## config.mk

```make
export PLATFORM = asap7
export DESIGN_NAME = piece_queue_flat
export DESIGN_NICKNAME = d
export VERILOG_FILES = /design/src/rtl/piece_queue_if.sv /design/src/rtl/piece_queue.sv /design/src/flat_wrapper.sv
export SDC_FILE = /design/constraint.sdc
export NUM_CORES = 1
export LEC_CHECK = 0
export ABC_AREA = 1
export BUFFER_PORTS_ARGS = -buffer_cell BUFx2_ASAP7_75t_R
export CORE_ASPECT_RATIO = 0.7
export CORE_MARGIN = 1
export CORE_UTILIZATION = 51
export CORNER = TC
export CTS_CLUSTER_DIAMETER = 15
export CTS_CLUSTER_SIZE = 30
export DETAILED_ROUTE_END_ITERATION = 6
export PLACE_DENSITY_LB_ADDON = 0.08
export SKIP_LAST_GASP = 1
export SLEW_MARGIN = 15
export SYNTH_ARGS = -nofsm -noshare
export SYNTH_HDL_FRONTEND = slang
export SYNTH_SLANG_ARGS = --single-unit
export TNS_END_PERCENT = 30
```

## constraint.sdc

```tcl
# times in ps, capacitances in fF
create_clock -name clk -period 355 [get_ports clk]
set_clock_uncertainty 15 [all_clocks]
set_input_delay 71 -clock clk [delete_from_list [all_inputs] [get_ports clk]]
set_output_delay 71 -clock clk [all_outputs]
set_load 1 [all_outputs]
```

## src/rtl/piece_queue_if.sv

```systemverilog
// piece_queue_if: connection between the 7-bag piece queue and its consumers
// (the spawn FSM and the preview renderer).
//   take       : spawn request from the game FSM (level)
//   head_piece : piece type at slot 0 (0=I 1=O 2=T 3=S 4=Z 5=J 6=L)
//   head_valid : queue holds at least one piece
//   preview    : slots 1..DEPTH-1, slot k at bits [3k-1:3k-3]
//   count      : occupied slots, 0..DEPTH
//   bag_mask   : types already drawn from the current bag
// Modports: master = game side (drives take), slave = queue side.
interface piece_queue_if #(
  parameter int DEPTH = 4
);
  logic                   take;
  logic [2:0]             head_piece;
  logic                   head_valid;
  logic [3*(DEPTH-1)-1:0] preview;
  logic [2:0]             count;
  logic [6:0]             bag_mask;

  modport master (
    output take,
    input  head_piece, head_valid, preview, count, bag_mask
  );

  modport slave (
    input  take,
    output head_piece, head_valid, preview, count, bag_mask
  );
endinterface

```

## src/rtl/piece_queue.sv

```systemverilog
// piece_queue: turns the free-running LFSR value into a 7-bag tetromino
// stream and buffers DEPTH pieces (head + preview).
//   clk       : system clock, rising edge
//   rst_n     : asynchronous active-low reset
//   rand_data : LFSR output, only bits [2:0] are used as the candidate type
//   q         : piece_queue_if slave (take in; head/preview/count/mask out)
// One draw attempt per cycle while there is room. A candidate already in the
// bag (or the unused code 7) is rejected; after REJECT_LIMIT consecutive
// attempts the lowest free type is taken so a refill is always bounded.
module piece_queue #(
  parameter int DEPTH        = 4,
  parameter int REJECT_LIMIT = 8
) (
  input  logic       clk,
  input  logic       rst_n,
  input  logic [4:0] rand_data,
  piece_queue_if.slave q
);

  logic [2:0] slot [DEPTH];
  logic [2:0] count_r;
  logic [6:0] mask_r;
  logic [4:0] rej_r;

  logic [2:0] slot_n [DEPTH];
  logic [2:0] count_n;
  logic [6:0] mask_n;
  logic [4:0] rej_n;

  logic       take_acc;
  logic       space;
  logic [2:0] cand;
  logic       cand_ok;
  logic       accept;
  logic [2:0] piece;
  logic [2:0] wr_idx;
  logic [7:0] mask_ext;
  logic [6:0] mask_sum;
  logic [3*(DEPTH-1)-1:0] preview_v;

  // Lowest type not yet drawn from the bag; the bag mask is never all ones
  // at the register output, so a free type always exists.
  function automatic logic [2:0] lowest_free(input logic [6:0] m);
    lowest_free = 3'd0;
    for (int i = 6; i >= 0; i--) begin
      if (!m[i]) lowest_free = 3'(i);
    end
  endfunction

  // Draw decision
  always_comb begin
    take_acc = q.take & (count_r != 3'd0);
    space    = (count_r < 3'(DEPTH)) | take_acc;
    cand     = rand_data[2:0];
    // Bit 7 set marks code 7 as permanently unusable.
    mask_ext = {1'b1, mask_r};
    cand_ok  = !mask_ext[cand];
    accept   = space & (cand_ok | (rej_r == 5'(REJECT_LIMIT - 1)));
    piece    = cand_ok ? cand : lowest_free(mask_r);
    wr_idx   = count_r - {2'b00, take_acc};
  end

  // Next state
  always_comb begin
    for (int k = 0; k < DEPTH; k++) slot_n[k] = slot[k];
    count_n = count_r - {2'b00, take_acc} + {2'b00, accept};
    mask_n  = mask_r;
    rej_n   = rej_r;
    mask_sum = mask_r | (7'b1 << piece);

    if (take_acc) begin
      for (int k = 0; k < DEPTH - 1; k++) slot_n[k] = slot[k+1];
      slot_n[DEPTH-1] = 3'd0;
    end

    // Write after the shift so a same-cycle take/accept lands one slot lower.
    if (accept) begin
      for (int k = 0; k < DEPTH; k++) begin
        if (wr_idx == 3'(k)) slot_n[k] = piece;
      end
      mask_n = (mask_sum == 7'h7F) ? 7'h00 : mask_sum;
    end

    if (space) rej_n = accept ? 5'd0 : rej_r + 5'd1;
  end

  // State registers
  always_ff @(posedge clk or negedge rst_n) begin
    if (!rst_n) begin
      for (int k = 0; k < DEPTH; k++) slot[k] <= 3'd0;
      count_r <= 3'd0;
      mask_r  <= 7'd0;
      rej_r   <= 5'd0;
    end else begin
      for (int k = 0; k < DEPTH; k++) slot[k] <= slot_n[k];
      count_r <= count_n;
      mask_r  <= mask_n;
      rej_r   <= rej_n;
    end
  end

  // Outputs straight from registers
  always_comb begin
    preview_v = '0;
    for (int k = 1; k < DEPTH; k++) preview_v[3*k-1 -: 3] = slot[k];
  end

  assign q.head_piece = slot[0];
  assign q.head_valid = (count_r != 3'd0);
  assign q.preview    = preview_v;
  assign q.count      = count_r;
  assign q.bag_mask   = mask_r;

endmodule
```

## src/flat_wrapper.sv

```systemverilog
// flat-port wrapper written by rule: the top's interface ports become plain ports
module piece_queue_flat 
#(
  parameter int DEPTH        = 4,
  parameter int REJECT_LIMIT = 8
)
  (clk, rst_n, rand_data, q_take, q_head_piece, q_head_valid, q_preview, q_count, q_bag_mask);
  piece_queue_if #(.DEPTH(DEPTH)) q_i ();
  input  logic clk;
  input  logic rst_n;
  input  logic [4:0] rand_data;
  input wire logic [$bits(q_i.take)-1:0] q_take;
  output wire logic [$bits(q_i.head_piece)-1:0] q_head_piece;
  output wire logic [$bits(q_i.head_valid)-1:0] q_head_valid;
  output wire logic [$bits(q_i.preview)-1:0] q_preview;
  output wire logic [$bits(q_i.count)-1:0] q_count;
  output wire logic [$bits(q_i.bag_mask)-1:0] q_bag_mask;
  assign q_i.take = q_take;
  assign q_head_piece = q_i.head_piece;
  assign q_head_valid = q_i.head_valid;
  assign q_preview = q_i.preview;
  assign q_count = q_i.count;
  assign q_bag_mask = q_i.bag_mask;
  piece_queue #(.DEPTH(DEPTH), .REJECT_LIMIT(REJECT_LIMIT)) u_core (.clk(clk), .rst_n(rst_n), .rand_data(rand_data), .q(q_i));
endmodule
```

## asap7_excerpts/config.mk

```make
# From asap7/config.mk (excerpt)
# The design's config.mk overrides what is set with ?=.
export DONT_USE_CELLS          = *x1p*_ASAP7* *xp*_ASAP7*
export DONT_USE_CELLS          += SDF* ICG*
export PLACE_DENSITY ?= 0.60
export MIN_ROUTING_LAYER       ?= M2
export MIN_CLK_ROUTING_LAYER   ?= M4
export MAX_ROUTING_LAYER       ?= M7
```

## asap7_excerpts/tech.lef

```lef
# From asap7/lef/asap7_tech_1x_201209.lef (excerpt)
LAYER M2
  TYPE ROUTING ;
  DIRECTION HORIZONTAL ;
  WIDTH 0.018 ;
  PITCH 0.045 0.036 ;
END M2
LAYER M3
  TYPE ROUTING ;
  DIRECTION VERTICAL ;
  PITCH 0.036 ;
  WIDTH 0.018 ;
END M3
LAYER M4
  TYPE ROUTING ;
  DIRECTION HORIZONTAL ;
  PITCH 0.048 ;
  WIDTH 0.024 ;
END M4
LAYER M5
  TYPE ROUTING ;
  DIRECTION VERTICAL ;
  PITCH 0.048 ;
  WIDTH 0.024 ;
END M5
LAYER M6
  TYPE ROUTING ;
  DIRECTION HORIZONTAL ;
  PITCH 0.064 ;
  WIDTH 0.032 ;
END M6
LAYER M7
  TYPE ROUTING ;
  DIRECTION VERTICAL ;
  PITCH 0.064 ;
  WIDTH 0.032 ;
  TYPE ROUTING ;
  DIRECTION VERTICAL ;
END M7
# From asap7/lef/asap7sc7p5t_28_R_1x_220121a.lef (excerpt)
SITE asap7sc7p5t
  CLASS CORE ;
  SIZE 0.054 BY 0.270 ;
END asap7sc7p5t
```

## asap7_excerpts/setRC.tcl

```tcl
# From asap7/setRC.tcl (excerpt)
# kohm/um and fF/um, for estimates until the routed wires are extracted.
set_layer_rc -layer M2 -resistance 4.62311E-02 -capacitance 1.84542E-01
set_layer_rc -layer M3 -resistance 3.63251E-02 -capacitance 1.53955E-01
set_layer_rc -layer M4 -resistance 2.03083E-02 -capacitance 1.89434E-01
set_layer_rc -layer M5 -resistance 1.93005E-02 -capacitance 1.71593E-01
set_layer_rc -layer M6 -resistance 1.18619E-02 -capacitance 1.76146E-01
set_layer_rc -layer M7 -resistance 1.25311E-02 -capacitance 1.47030E-01
set_wire_rc -signal -resistance 3.23151E-02 -capacitance 1.73323E-01
set_wire_rc -clock -resistance 5.13971E-02 -capacitance 1.44549E-01
```

## asap7_excerpts/cells.lib

```liberty
/* Parts of the Liberty data used for synthesis and timing (excerpt, values as in the source).
   Cells: for some kinds of gate, the type with the most total area after synthesis (run 1). It also
   covers part of the worst setup path after layout (run 1). Delay tables are given for some arcs of
   that path, cut to the rows and columns near its slews and loads. The other tables are samples,
   cut to their first index points. All files have the units and conditions of the first. Everything
   else is left out. */
/* asap7/lib/NLDM/asap7sc7p5t_AO_RVT_TT_nldm_211120.lib.gz */
library (asap7sc7p5t_AO_RVT_TT_nldm_211120) {
  delay_model : table_lookup;
  capacitive_load_unit (1,ff);
  leakage_power_unit : "1pW";
  time_unit : "1ps";
  voltage_unit : "1V";
  input_threshold_pct_fall : 50;
  input_threshold_pct_rise : 50;
  nom_temperature : 25;
  nom_voltage : 0.7;
  output_threshold_pct_fall : 50;
  output_threshold_pct_rise : 50;
  slew_lower_threshold_pct_fall : 10;
  slew_lower_threshold_pct_rise : 10;
  slew_upper_threshold_pct_fall : 90;
  slew_upper_threshold_pct_rise : 90;
  operating_conditions (PVT_0P7V_25C) {
    process : 1;
    temperature : 25;
    voltage : 0.7;
  }
  lu_table_template (delay_template_7x7_x1) {
    variable_1 : input_net_transition;
    variable_2 : total_output_net_capacitance;
  }
  cell (AOI21x1_ASAP7_75t_R) {
    area : 0.11664;
    leakage_power () {
      value : 126.959;
    }
    pin (Y) {
      direction : output;
      function : "(!A1 * !B) + (!A2 * !B)";
      max_capacitance : 23.04;
      timing () {
        related_pin : "A2";
        timing_sense : negative_unate;
        timing_type : combinational;
        cell_rise (delay_template_7x7_x1) {
          index_1 ("20, 40");
          index_2 ("1.44, 2.88");
          values ( \
            "17.1697, 22.8172", \
            "21.3561, 27.8388" \
          );
        }
      }
    }
    pin (A1) {
      direction : input;
      capacitance : 1.11252;
    }
    pin (A2) {
      direction : input;
      capacitance : 0.963289;
    }
    pin (B) {
      direction : input;
      capacitance : 1.13437;
    }
  }
}
/* asap7/lib/NLDM/asap7sc7p5t_INVBUF_RVT_TT_nldm_220122.lib.gz */
library (asap7sc7p5t_INVBUF_RVT_TT_nldm_211120) {
  lu_table_template (delay_template_7x7_x1) {
    variable_1 : input_net_transition;
    variable_2 : total_output_net_capacitance;
  }
  cell (INVx2_ASAP7_75t_R) {
    area : 0.05832;
    pin (Y) {
      direction : output;
      function : "!A";
      max_capacitance : 92.16;
      timing () {
        related_pin : "A";
        timing_sense : negative_unate;
        timing_type : combinational;
        cell_rise (delay_template_7x7_x1) {
          index_1 ("20, 40");
          index_2 ("1.44, 2.88");
          values ( \
            "11.0707, 14.8192", \
            "14.8689, 20.0835" \
          );
        }
      }
    }
    pin (A) {
      direction : input;
      capacitance : 1.19281;
    }
  }
}
/* asap7/lib/NLDM/asap7sc7p5t_OA_RVT_TT_nldm_211120.lib.gz */
library (asap7sc7p5t_OA_RVT_TT_nldm_211120) {
  lu_table_template (delay_template_7x7_x1) {
    variable_1 : input_net_transition;
    variable_2 : total_output_net_capacitance;
  }
  cell (OAI21x1_ASAP7_75t_R) {
    area : 0.11664;
    pin (Y) {
      direction : output;
      function : "(!A1 * !A2) + (!B)";
      max_capacitance : 46.08;
      timing () {
        related_pin : "A2";
        timing_sense : negative_unate;
        timing_type : combinational;
        cell_fall (delay_template_7x7_x1) {
          index_1 ("20, 40");
          index_2 ("1.44, 2.88");
          values ( \
            "13.4981, 17.8524", \
            "16.9359, 21.9755" \
          );
        }
      }
    }
    pin (A1) {
      direction : input;
      capacitance : 1.1124;
    }
    pin (A2) {
      direction : input;
      capacitance : 0.952497;
    }
    pin (B) {
      direction : input;
      capacitance : 1.25069;
    }
  }
}
/* asap7/lib/NLDM/asap7sc7p5t_SEQ_RVT_TT_nldm_220123.lib */
library (asap7sc7p5t_SEQ_RVT_TT_nldm_220123) {
  lu_table_template (delay_template_7x7) {
    variable_1 : input_net_transition;
    variable_2 : total_output_net_capacitance;
  }
  power_lut_template (passive_power_template_7x1) {
    variable_1 : input_transition_time;
  }
  cell (DFFASRHQNx1_ASAP7_75t_R) {
    area : 0.37908;
    leakage_power () {
      value : 288.555;
    }
    pin (QN) {
      direction : output;
      function : "IQN";
      max_capacitance : 46.08;
      timing () {
        related_pin : "CLK";
        timing_sense : non_unate;
        timing_type : rising_edge;
        cell_fall (delay_template_7x7) {
          index_1 ("40, 80");
          index_2 ("1.44, 2.88");
          values ( \
            "68.8819, 77.9739", \
            "77.1001, 86.1947" \
          );
        }
      }
    }
    pin (CLK) {
      direction : input;
      capacitance : 0.462899;
      internal_power () {
        when : "(!D * !RESETN * !SETN * !QN)";
        rise_power (passive_power_template_7x1) {
          index_1 ("5, 10");
          values ( \
            "0.267014, 0.264108" \
          );
        }
      }
    }
    pin (D) {
      direction : input;
      capacitance : 0.561679;
    }
    pin (RESETN) {
      direction : input;
      capacitance : 0.73979;
    }
    pin (SETN) {
      direction : input;
      capacitance : 1.07945;
    }
    ff (IQN,IQNN) {
      clear : "!SETN";
      clocked_on : "CLK";
      next_state : "!D";
      preset : "!RESETN";
    }
  }
}
/* asap7/lib/NLDM/asap7sc7p5t_SIMPLE_RVT_TT_nldm_211120.lib.gz */
library (asap7sc7p5t_SIMPLE_RVT_TT_nldm_211120) {
  lu_table_template (delay_template_7x7_x1) {
    variable_1 : input_net_transition;
    variable_2 : total_output_net_capacitance;
  }
  power_lut_template (power_template_7x7_x1) {
    variable_1 : input_transition_time;
    variable_2 : total_output_net_capacitance;
  }
  cell (NAND2x1_ASAP7_75t_R) {
    area : 0.08748;
    leakage_power () {
      value : 91.2355;
    }
    pin (Y) {
      direction : output;
      function : "(!A) + (!B)";
      max_capacitance : 46.08;
      internal_power () {
        related_pin : "B";
        rise_power (power_template_7x7_x1) {
          index_1 ("5, 10");
          index_2 ("0.72, 1.44");
          values ( \
            "0.193895, 0.201608", \
            "0.186267, 0.19231" \
          );
        }
      }
    }
    pin (A) {
      direction : input;
      capacitance : 0.990183;
    }
    pin (B) {
      direction : input;
      capacitance : 0.990331;
    }
  }
  cell (NAND2x2_ASAP7_75t_R) {
    area : 0.1458;
    pin (Y) {
      direction : output;
      function : "(!A) + (!B)";
      max_capacitance : 92.16;
      timing () {
        related_pin : "B";
        timing_sense : negative_unate;
        timing_type : combinational;
        cell_fall (delay_template_7x7_x1) {
          index_1 ("20, 40");
          index_2 ("5.76, 11.52");
          values ( \
            "17.8812, 26.0806", \
            "23.338, 32.9277" \
          );
        }
      }
    }
    pin (A) {
      direction : input;
      capacitance : 1.92205;
    }
    pin (B) {
      direction : input;
      capacitance : 2.03952;
    }
  }
  cell (NOR2x1_ASAP7_75t_R) {
    area : 0.08748;
    leakage_power () {
      value : 82.0628;
    }
    pin (Y) {
      direction : output;
      function : "(!A * !B)";
      max_capacitance : 46.08;
    }
    pin (A) {
      direction : input;
      capacitance : 1.00136;
    }
    pin (B) {
      direction : input;
      capacitance : 1.01718;
    }
  }
  cell (NOR2x2_ASAP7_75t_R) {
    area : 0.1458;
    pin (Y) {
      direction : output;
      function : "(!A * !B)";
      max_capacitance : 92.16;
      timing () {
        related_pin : "B";
        timing_sense : negative_unate;
        timing_type : combinational;
        cell_fall (delay_template_7x7_x1) {
          index_1 ("20, 40, 80");
          index_2 ("1.44, 2.88, 5.76, 11.52");
          values ( \
            "11.8038, 14.945, 20.0166, 29.4381", \
            "15.4181, 19.7415, 26.3428, 36.6075", \
            "20.3562, 26.1443, 35.2838, 48.8873" \
          );
        }
      }
    }
    pin (A) {
      direction : input;
      capacitance : 1.93079;
    }
    pin (B) {
      direction : input;
      capacitance : 2.05083;
    }
  }
  cell (NOR3x2_ASAP7_75t_R) {
    area : 0.2916;
    pin (Y) {
      direction : output;
      function : "(!A * !B * !C)";
      max_capacitance : 92.16;
      timing () {
        related_pin : "C";
        timing_sense : negative_unate;
        timing_type : combinational;
        cell_fall (delay_template_7x7_x1) {
          index_1 ("20, 40, 80");
          index_2 ("5.76, 11.52, 23.04");
          values ( \
            "24.6002, 34.3938, 53.3302", \
            "31.8341, 41.7096, 60.5211", \
            "42.9806, 55.1298, 74.9443" \
          );
        }
      }
    }
    pin (A) {
      direction : input;
      capacitance : 2.66285;
    }
    pin (B) {
      direction : input;
      capacitance : 2.60414;
    }
    pin (C) {
      direction : input;
      capacitance : 2.40228;
    }
  }
}
```

# Cells and area after synthesis (run 1), for the excerpt's cell types
[synth_cells_by_type] lib_cell="DFFASRHQNx1" count=27 total_area_um2=10.235
[synth_cells_by_type] lib_cell="NAND2x1" count=29 total_area_um2=2.537
[synth_cells_by_type] lib_cell="AOI21x1" count=18 total_area_um2=2.100
[synth_cells_by_type] lib_cell="NOR2x1" count=23 total_area_um2=2.012
[synth_cells_by_type] lib_cell="OAI21x1" count=16 total_area_um2=1.866
[synth_cells_by_type] lib_cell="NAND2x2" count=7 total_area_um2=1.021
[synth_cells_by_type] lib_cell="NOR2x2" count=5 total_area_um2=0.729
[synth_cells_by_type] lib_cell="INVx2" count=6 total_area_um2=0.350
[synth_cells_by_type] lib_cell="NOR3x2" count=1 total_area_um2=0.292
[synth_cells_by_type] lib_cell="types not in the excerpt (18)" count=96 total_area_um2=8.267
[synth_cells_by_type] lib_cell="all cells" count=228 total_area_um2=29.408

# Slew, load and delay along the final worst setup path (run 1)
# Extracted parasitics: loads include the wires, and delays are computed at the effective capacitance, not at the whole load.
[layout_launch] path_kind="register -> register" launch_clk_at_ps=51.4
[layout_path_arcs] lib_cell="DFFASRHQNx1" pins="CLK -> QN" edges="rise -> fall" wire_delay_in_ps=0.0 input_transition_ps=45.5 load_fF=2.65 cell_delay_ps=77.4 t_out_ps=128.8
[layout_path_arcs] lib_cell="INVx2" pins="A -> Y" edges="fall -> rise" wire_delay_in_ps=0.5 input_transition_ps=37.3 load_fF=2.03 cell_delay_ps=16.3 t_out_ps=145.7
[layout_path_arcs] lib_cell="NOR2x1" pins="B -> Y" edges="rise -> fall" wire_delay_in_ps=0.2 input_transition_ps=18.8 load_fF=1.00 cell_delay_ps=12.5 t_out_ps=158.5
[layout_path_arcs] lib_cell="AOI21x1" pins="A2 -> Y" edges="fall -> rise" wire_delay_in_ps=0.1 input_transition_ps=20.3 load_fF=2.09 cell_delay_ps=19.7 t_out_ps=178.3
[layout_path_arcs] lib_cell="NAND2x2" pins="B -> Y" edges="rise -> fall" wire_delay_in_ps=0.1 input_transition_ps=26.0 load_fF=6.31 cell_delay_ps=20.0 t_out_ps=198.4
[layout_path_arcs] lib_cell="INVx3" pins="A -> Y" edges="fall -> rise" wire_delay_in_ps=1.0 input_transition_ps=27.0 load_fF=4.71 cell_delay_ps=17.3 t_out_ps=216.6
[layout_path_arcs] lib_cell="OAI21x1" pins="A2 -> Y" edges="rise -> fall" wire_delay_in_ps=0.1 input_transition_ps=21.2 load_fF=2.09 cell_delay_ps=15.6 t_out_ps=232.4
[layout_path_arcs] lib_cell="NAND2x2" pins="B -> Y" edges="fall -> rise" wire_delay_in_ps=0.2 input_transition_ps=22.7 load_fF=8.76 cell_delay_ps=29.1 t_out_ps=261.6
[layout_path_arcs] lib_cell="NOR2x2" pins="B -> Y" edges="rise -> fall" wire_delay_in_ps=1.6 input_transition_ps=48.7 load_fF=3.44 cell_delay_ps=22.5 t_out_ps=285.7
[layout_path_arcs] lib_cell="AOI21x1" pins="A2 -> Y" edges="fall -> rise" wire_delay_in_ps=0.2 input_transition_ps=24.0 load_fF=2.51 cell_delay_ps=22.2 t_out_ps=308.1
[layout_path_arcs] lib_cell="NOR3x2" pins="C -> Y" edges="rise -> fall" wire_delay_in_ps=0.2 input_transition_ps=32.0 load_fF=8.90 cell_delay_ps=34.0 t_out_ps=342.4
[layout_path_arcs] lib_cell="AOI21x1" pins="A1 -> Y" edges="fall -> rise" wire_delay_in_ps=0.4 input_transition_ps=44.1 load_fF=1.14 cell_delay_ps=19.0 t_out_ps=361.8
[layout_path_end] arrival_ps=362.0 required_time_ps=372.4 path_slack_ps=10.4

==> flow_summary.ini, run 1 <==
[placed_design]
dp_cells = 359
place.gp.congestion = 0.530
io_buffers = 28
dp_hpwl_um = 438
place_area_um2 = 36.8

[setup_path]
cp_slowest_stage_delay_ps = 77
cpLargestDelayFamily = simple AND/OR/NAND/NOR gates
worstReg2RegStart = u_core.q.bag_mask[6]
crit_top_cell = AOI21x1
cp-start-kind = register
criticalPathCategory = reg2reg
path_max_fanout = 7
ff2ff_path_depth = 11
crit_required_ps = 372
end_kind = register
cpMaxStageDelayCell = DFFASRHQNx1
cp.arrival_ps = 362
worst-path-buf-inv = 2
reg2reg_to = u_core.q.bag_mask[2]
rrSetupSlack_ps = 10
path_cells = INVx2, NOR2x1, AOI21x1, NAND2x2, INVx3, OAI21x1, NAND2x2, NOR2x2, AOI21x1, NOR3x2, AOI21x1

[timing]
tns_ps = 0
slew_headroom_pct = 63.2
drv_slew = 0
fmax_mhz = 2900
worst_pin_slew_ps = 118
rsz0062_at_grt = yes
period_needed_ps = 345
finalHoldViolations = 0
setup_viol = 0
finalCritPeriodShare_pct = 97.1

[yosys]
yosysTopAreaCell = DFFASRHQNx1
synth-seq-area-share_pct = 34.8
synth.most_common_cell = NAND2x1
ys_seq_elements = 27
synthTopCellsByArea = DFFASRHQNx1 (35%), NAND2x1 (8.6%), AOI21x1 (7.1%), NOR2x1 (6.8%), OAI21x1 (6.3%)
yosysWarnings = 1
syn_inst = 228
syn_area_per_cell_um2 = 0.129
synthFlopType = DFFASRHQNx1
netlist_area_um2 = 29.4
synth.top_cell.area_share_pct = 34.8
synth_top_cells_by_count = NAND2x1 (29), INVx1 (28), DFFASRHQNx1 (27), NOR2x1 (23), AOI21x1 (18)
synth_cell_type_count = 27
synthArstFlopShare_pct = 100

[floorplan]
ioPinCount = 31
initial_core_util_pct = 52.5
die_area_um2 = 92.5
rows = 23
die_w_um = 11.1
core_region_area_um2 = 56.0
dieHeight_um = 8.35

[clocking]
numCtsBuffers = 3
clock-sinks = 27
h-tree-depth = 1
hold_buffers = 0
clkLatencyLatePin_ps = 52
cts_resized = 0
cts_tree = built
cts.clk_slew.worst_paths_ps = 46
cts_root_buf = BUFx2
clockBufferDepth = 2
cts_setup_buffers = 0

[layout]
fillers = 317
drive_gt1_share_pct = 34.7
fin_cells = 363
stdcell_area_um2 = 37.1
nNetsFinal = 326
area_growth_pct = 26.1
fin_util_pct = 66.2
diodes = 0

[route]
dr.pass1.iters = 3
vias = 2177
drt_iter0_drc = 39
vias_per_cell = 6.00
avgRoutedWirePerCell_um = 1.46
ant_nets = 0
drc = 0
drt-total-wl_um = 531

[status]
run_status = complete, no violations

[power_and_ir_drop]
leakage_uw = 0.0265
fin_total_pwr_uw = 652
p_per_area_mw_per_mm2 = 17600
vdd_drop_max_mv = 6.45

[global_routing]
grt_max_degree = 28
gr-total-overflow = 0
track_usage_pct = 7.41
grt_pass1_wl_um = 890
grt_pass1_vias = 1974

[flow_run]
drv_cap = 0

[hold_path]
hold_path_class = in2async
[metrics by stage]
stage	hold slack [ps]	setup slack (ps)
after CTS	17.4	8.87
final	14.8	10.4
after floorplan	34.8	9.59
after global placement	55.9	-19.8
after global routing	16.5	-0.729
after detailed placement	56.3	-23.0
[how the worst max path moves through the flow]
| stage | start | endpoint | slack [ps] | cells after the start |
|---|---|---|---|---|
| global route | u_core.q.bag_mask[6] | u_core.q.bag_mask[2] | -0.7 | 11 |
| detailed placement | rand_data[0] | u_core.q.bag_mask[2] | -23 | 11 |
| global placement | rand_data[0] | u_core.q.bag_mask[3] | -20 | 11 |
| floorplan | rand_data[0] | u_core.q.bag_mask[0] | 10 | 12 |
| CTS | u_core.q.bag_mask[4] | u_core.q.bag_mask[2] | 9 | 11 |
| finish | u_core.q.bag_mask[6] | u_core.q.bag_mask[2] | 10 | 11 |
[metal layers]
layer	wire length [µm]	vias up	track usage, %
M7	0	-	0
M1	-	873	-
M4	43	20	2.43
M2	245	1188	19.5
M5	16	0	1.42
M6	0	0	0
M3	226	96	13.0
[report_power, final]
part	switching, µW	internal, µW	leakage [µW]
combinational	247	204	0.0217
clock	26.8	11.6	0.000273
sequential	29.6	133	0.00447
total	304	349	0.0265
[cells in the final DEF, fill, tap and decap left out, drive strengths merged]
| master | instances |
|---|---|
| AO21 | 14 |
| NAND2 | 36 |
| AOI21 | 18 |
| AO22 | 3 |
| AND3 | 11 |
| OR3 | 5 |
| INV | 38 |
| NAND3 | 5 |
| OAI21 | 16 |
| NOR3 | 1 |
| TIEHI | 27 |
| XOR2 | 3 |
| XNOR2 | 1 |
| OR4 | 1 |
| DFFASRHQN | 27 |
| OA21 | 7 |
| BUF | 69 |
| NOR2 | 28 |
| AND2 | 7 |
[registers in the layout (all words and copies together) (netlist names)]
register,cells
u_core.q.head_piece,3
u_core.q.bag_mask,7
u_core.rej_r,5
u_core.q.count,3
u_core.q.preview,9
[layout make-up]
class,count,area [µm²],share of cell area [%]
multi-input combinational,156,16.6,44.8
inverter,38,1.88,5.07
tie,27,1.18,3.18
clock buffer,4,0.292,0.786
tap,46,1.34,3.62
sequential,27,10.2,27.6
timing repair buffer,65,5.54,14.9
[cells by family after synthesis]
group | count (synthesis) | synth area share (%)
AND/OR/NAND/NOR | 94 | 32.9
other | 1 | 0.149
buffers and inverters | 44 | 8.53
XOR/XNOR | 4 | 2.18
flip-flops | 27 | 34.8
AO/OA/AOI/OAI | 58 | 21.4
Note: power is estimated with default switching activity, not from simulation.
==> run 2: changes to the inputs <==
TNS_END_PERCENT = 50   (was 30)
clock period = 300 ps   (was 355 ps; I/O delays follow)
==> flow_summary.ini, run 2 (synthesized netlist as in run 1, its figures left out) <==
[timing]
period_needed_ps = 344
drv_slew = 0
setup_viol = 25
rsz0062_at_grt = yes
slew_headroom_pct = 61.7
finalCritPeriodShare_pct = 115
finalHoldViolations = 0
worst_pin_slew_ps = 123
finalWorstSetupSlack_ps = -43.5
fmax_mhz = 2910

[setup_path]
criticalPathCategory = reg2reg
end_kind = register
crit_required_ps = 318
cp.arrival_ps = 362
cp-start-kind = register
rrSetupSlack_ps = -44
path_max_fanout = 7

[floorplan]
rows = 23
core_region_area_um2 = 56.0
ioPinCount = 31
die_area_um2 = 92.5
initial_core_util_pct = 52.5
dieHeight_um = 8.35
die_w_um = 11.1

[clocking]
cts.clk_slew.worst_paths_ps = 46
cts_root_buf = BUFx2
clock-sinks = 27
h-tree-depth = 1
numCtsBuffers = 3
cts_tree = built
clkLatencyLatePin_ps = 52
clockBufferDepth = 2

[layout]
area_growth_pct = 31.6
diodes = 0
largest_reg_flops = 9
nNetsFinal = 343
final_cell_mix = BUFx3 (50), BUFx2 (32), NAND2x1 (29)
fin_cells = 380
drive_gt1_share_pct = 38.9
seq_area_um2 = 10.2
fillers = 329
fin_util_pct = 69.1
layout_commonest_cell = BUFx3
multiInputGateArea_um2 = 16.8
stdcell_area_um2 = 38.7

[route]
vias_per_cell = 5.96
ant_nets = 0
avgRoutedWirePerCell_um = 1.53
vias = 2264
drt_iter0_drc = 19
dr.pass1.iters = 3
drt-total-wl_um = 582
drc = 0

[status]
run_status = complete, but fails checks
violations = setup timing

[placed_design]
place_area_um2 = 37.6
dp_hpwl_um = 469
dp_slack_ps = -67.3
io_buffers = 28
place.gp.congestion = 0.539
dp_cells = 369

[power_and_ir_drop]
leakage_uw = 0.0287
p_per_area_mw_per_mm2 = 21000
vdd_drop_max_mv = 8.32
fin_total_pwr_uw = 813

[global_routing]
gr-total-overflow = 0
use_m4_pct = 1.87
grt_pass1_vias = 2104
use_m3_pct = 15.2
grt_max_degree = 28
top_usage_layer = M2
use_m2_pct = 20.4
track_usage_pct = 8.06
grt_pass1_wl_um = 950

[hold_path]
hold_path_class = in2async

[flow_run]
drv_cap = 0
## run 2: what timing repair did
item                       CTS  global route
setup endpoints to repair   24            29
pin swaps                   11             8
resized for setup            2             1
hold buffers                 0             0
setup buffers                4             4
## run 2: final cells by class
type,instances,area share [%]
Timing Repair Buffer,82,18.1
Multi-Input combinational cell,156,43.3
Tie cell,27,3.05
Clock buffer,4,0.753
Inverter,38,4.90
Tap cell,46,3.47
Sequential cell,27,26.4
## run 2: final timing paths
path / from / to / cells after the start
min in group clk: q_take / u_core.rej_r[0] / 3
hold reg to reg: u_core.q.head_piece[0] / u_core.q.head_piece[0] / 2
hold / removal: rst_n / u_core.q.head_piece[2] / 1
setup reg to reg: u_core.q.bag_mask[5] / u_core.q.bag_mask[6] / 10
max in group asynchronous: rst_n / u_core.q.preview[8] / 1
setup / recovery: u_core.q.bag_mask[5] / u_core.q.bag_mask[6] / 10
## run 2: stage by stage
step / TNS [ps] / hold slack [ps]
final: -705 / 5.59
after global placement: -1067 / 55.7
after CTS: -648 / 5.90
after global routing: -971 / 5.42
after detailed placement: -1146 / 57.5
after floorplan: -647 / 23.8
## run 2: critical path: stages, from the launching register on
cell	delay (ps)
DFFASRHQNx1	84
AND2x4	30
OAI21x1	17
NAND2x2	19
INVx3	17
OAI21x1	15
NAND2x2	30
NOR2x1	22
OAI21x1	24
NOR3x2	32
AOI21x1	17
## run 2: layer usage
| layer | vias up | wire length (µm) |
|---|---|---|
| M7 | - | 0 |
| M1 | 906 | - |
| M3 | 110 | 259 |
| M2 | 1226 | 261 |
| M5 | 0 | 18 |
| M6 | 0 | 0 |
| M4 | 22 | 43 |
## run 2: power breakdown
group          leakage, µW  internal, µW  switching [µW]
clock network     0.000273          13.7            31.5
logic               0.0239           271             303
registers          0.00447           158            35.5
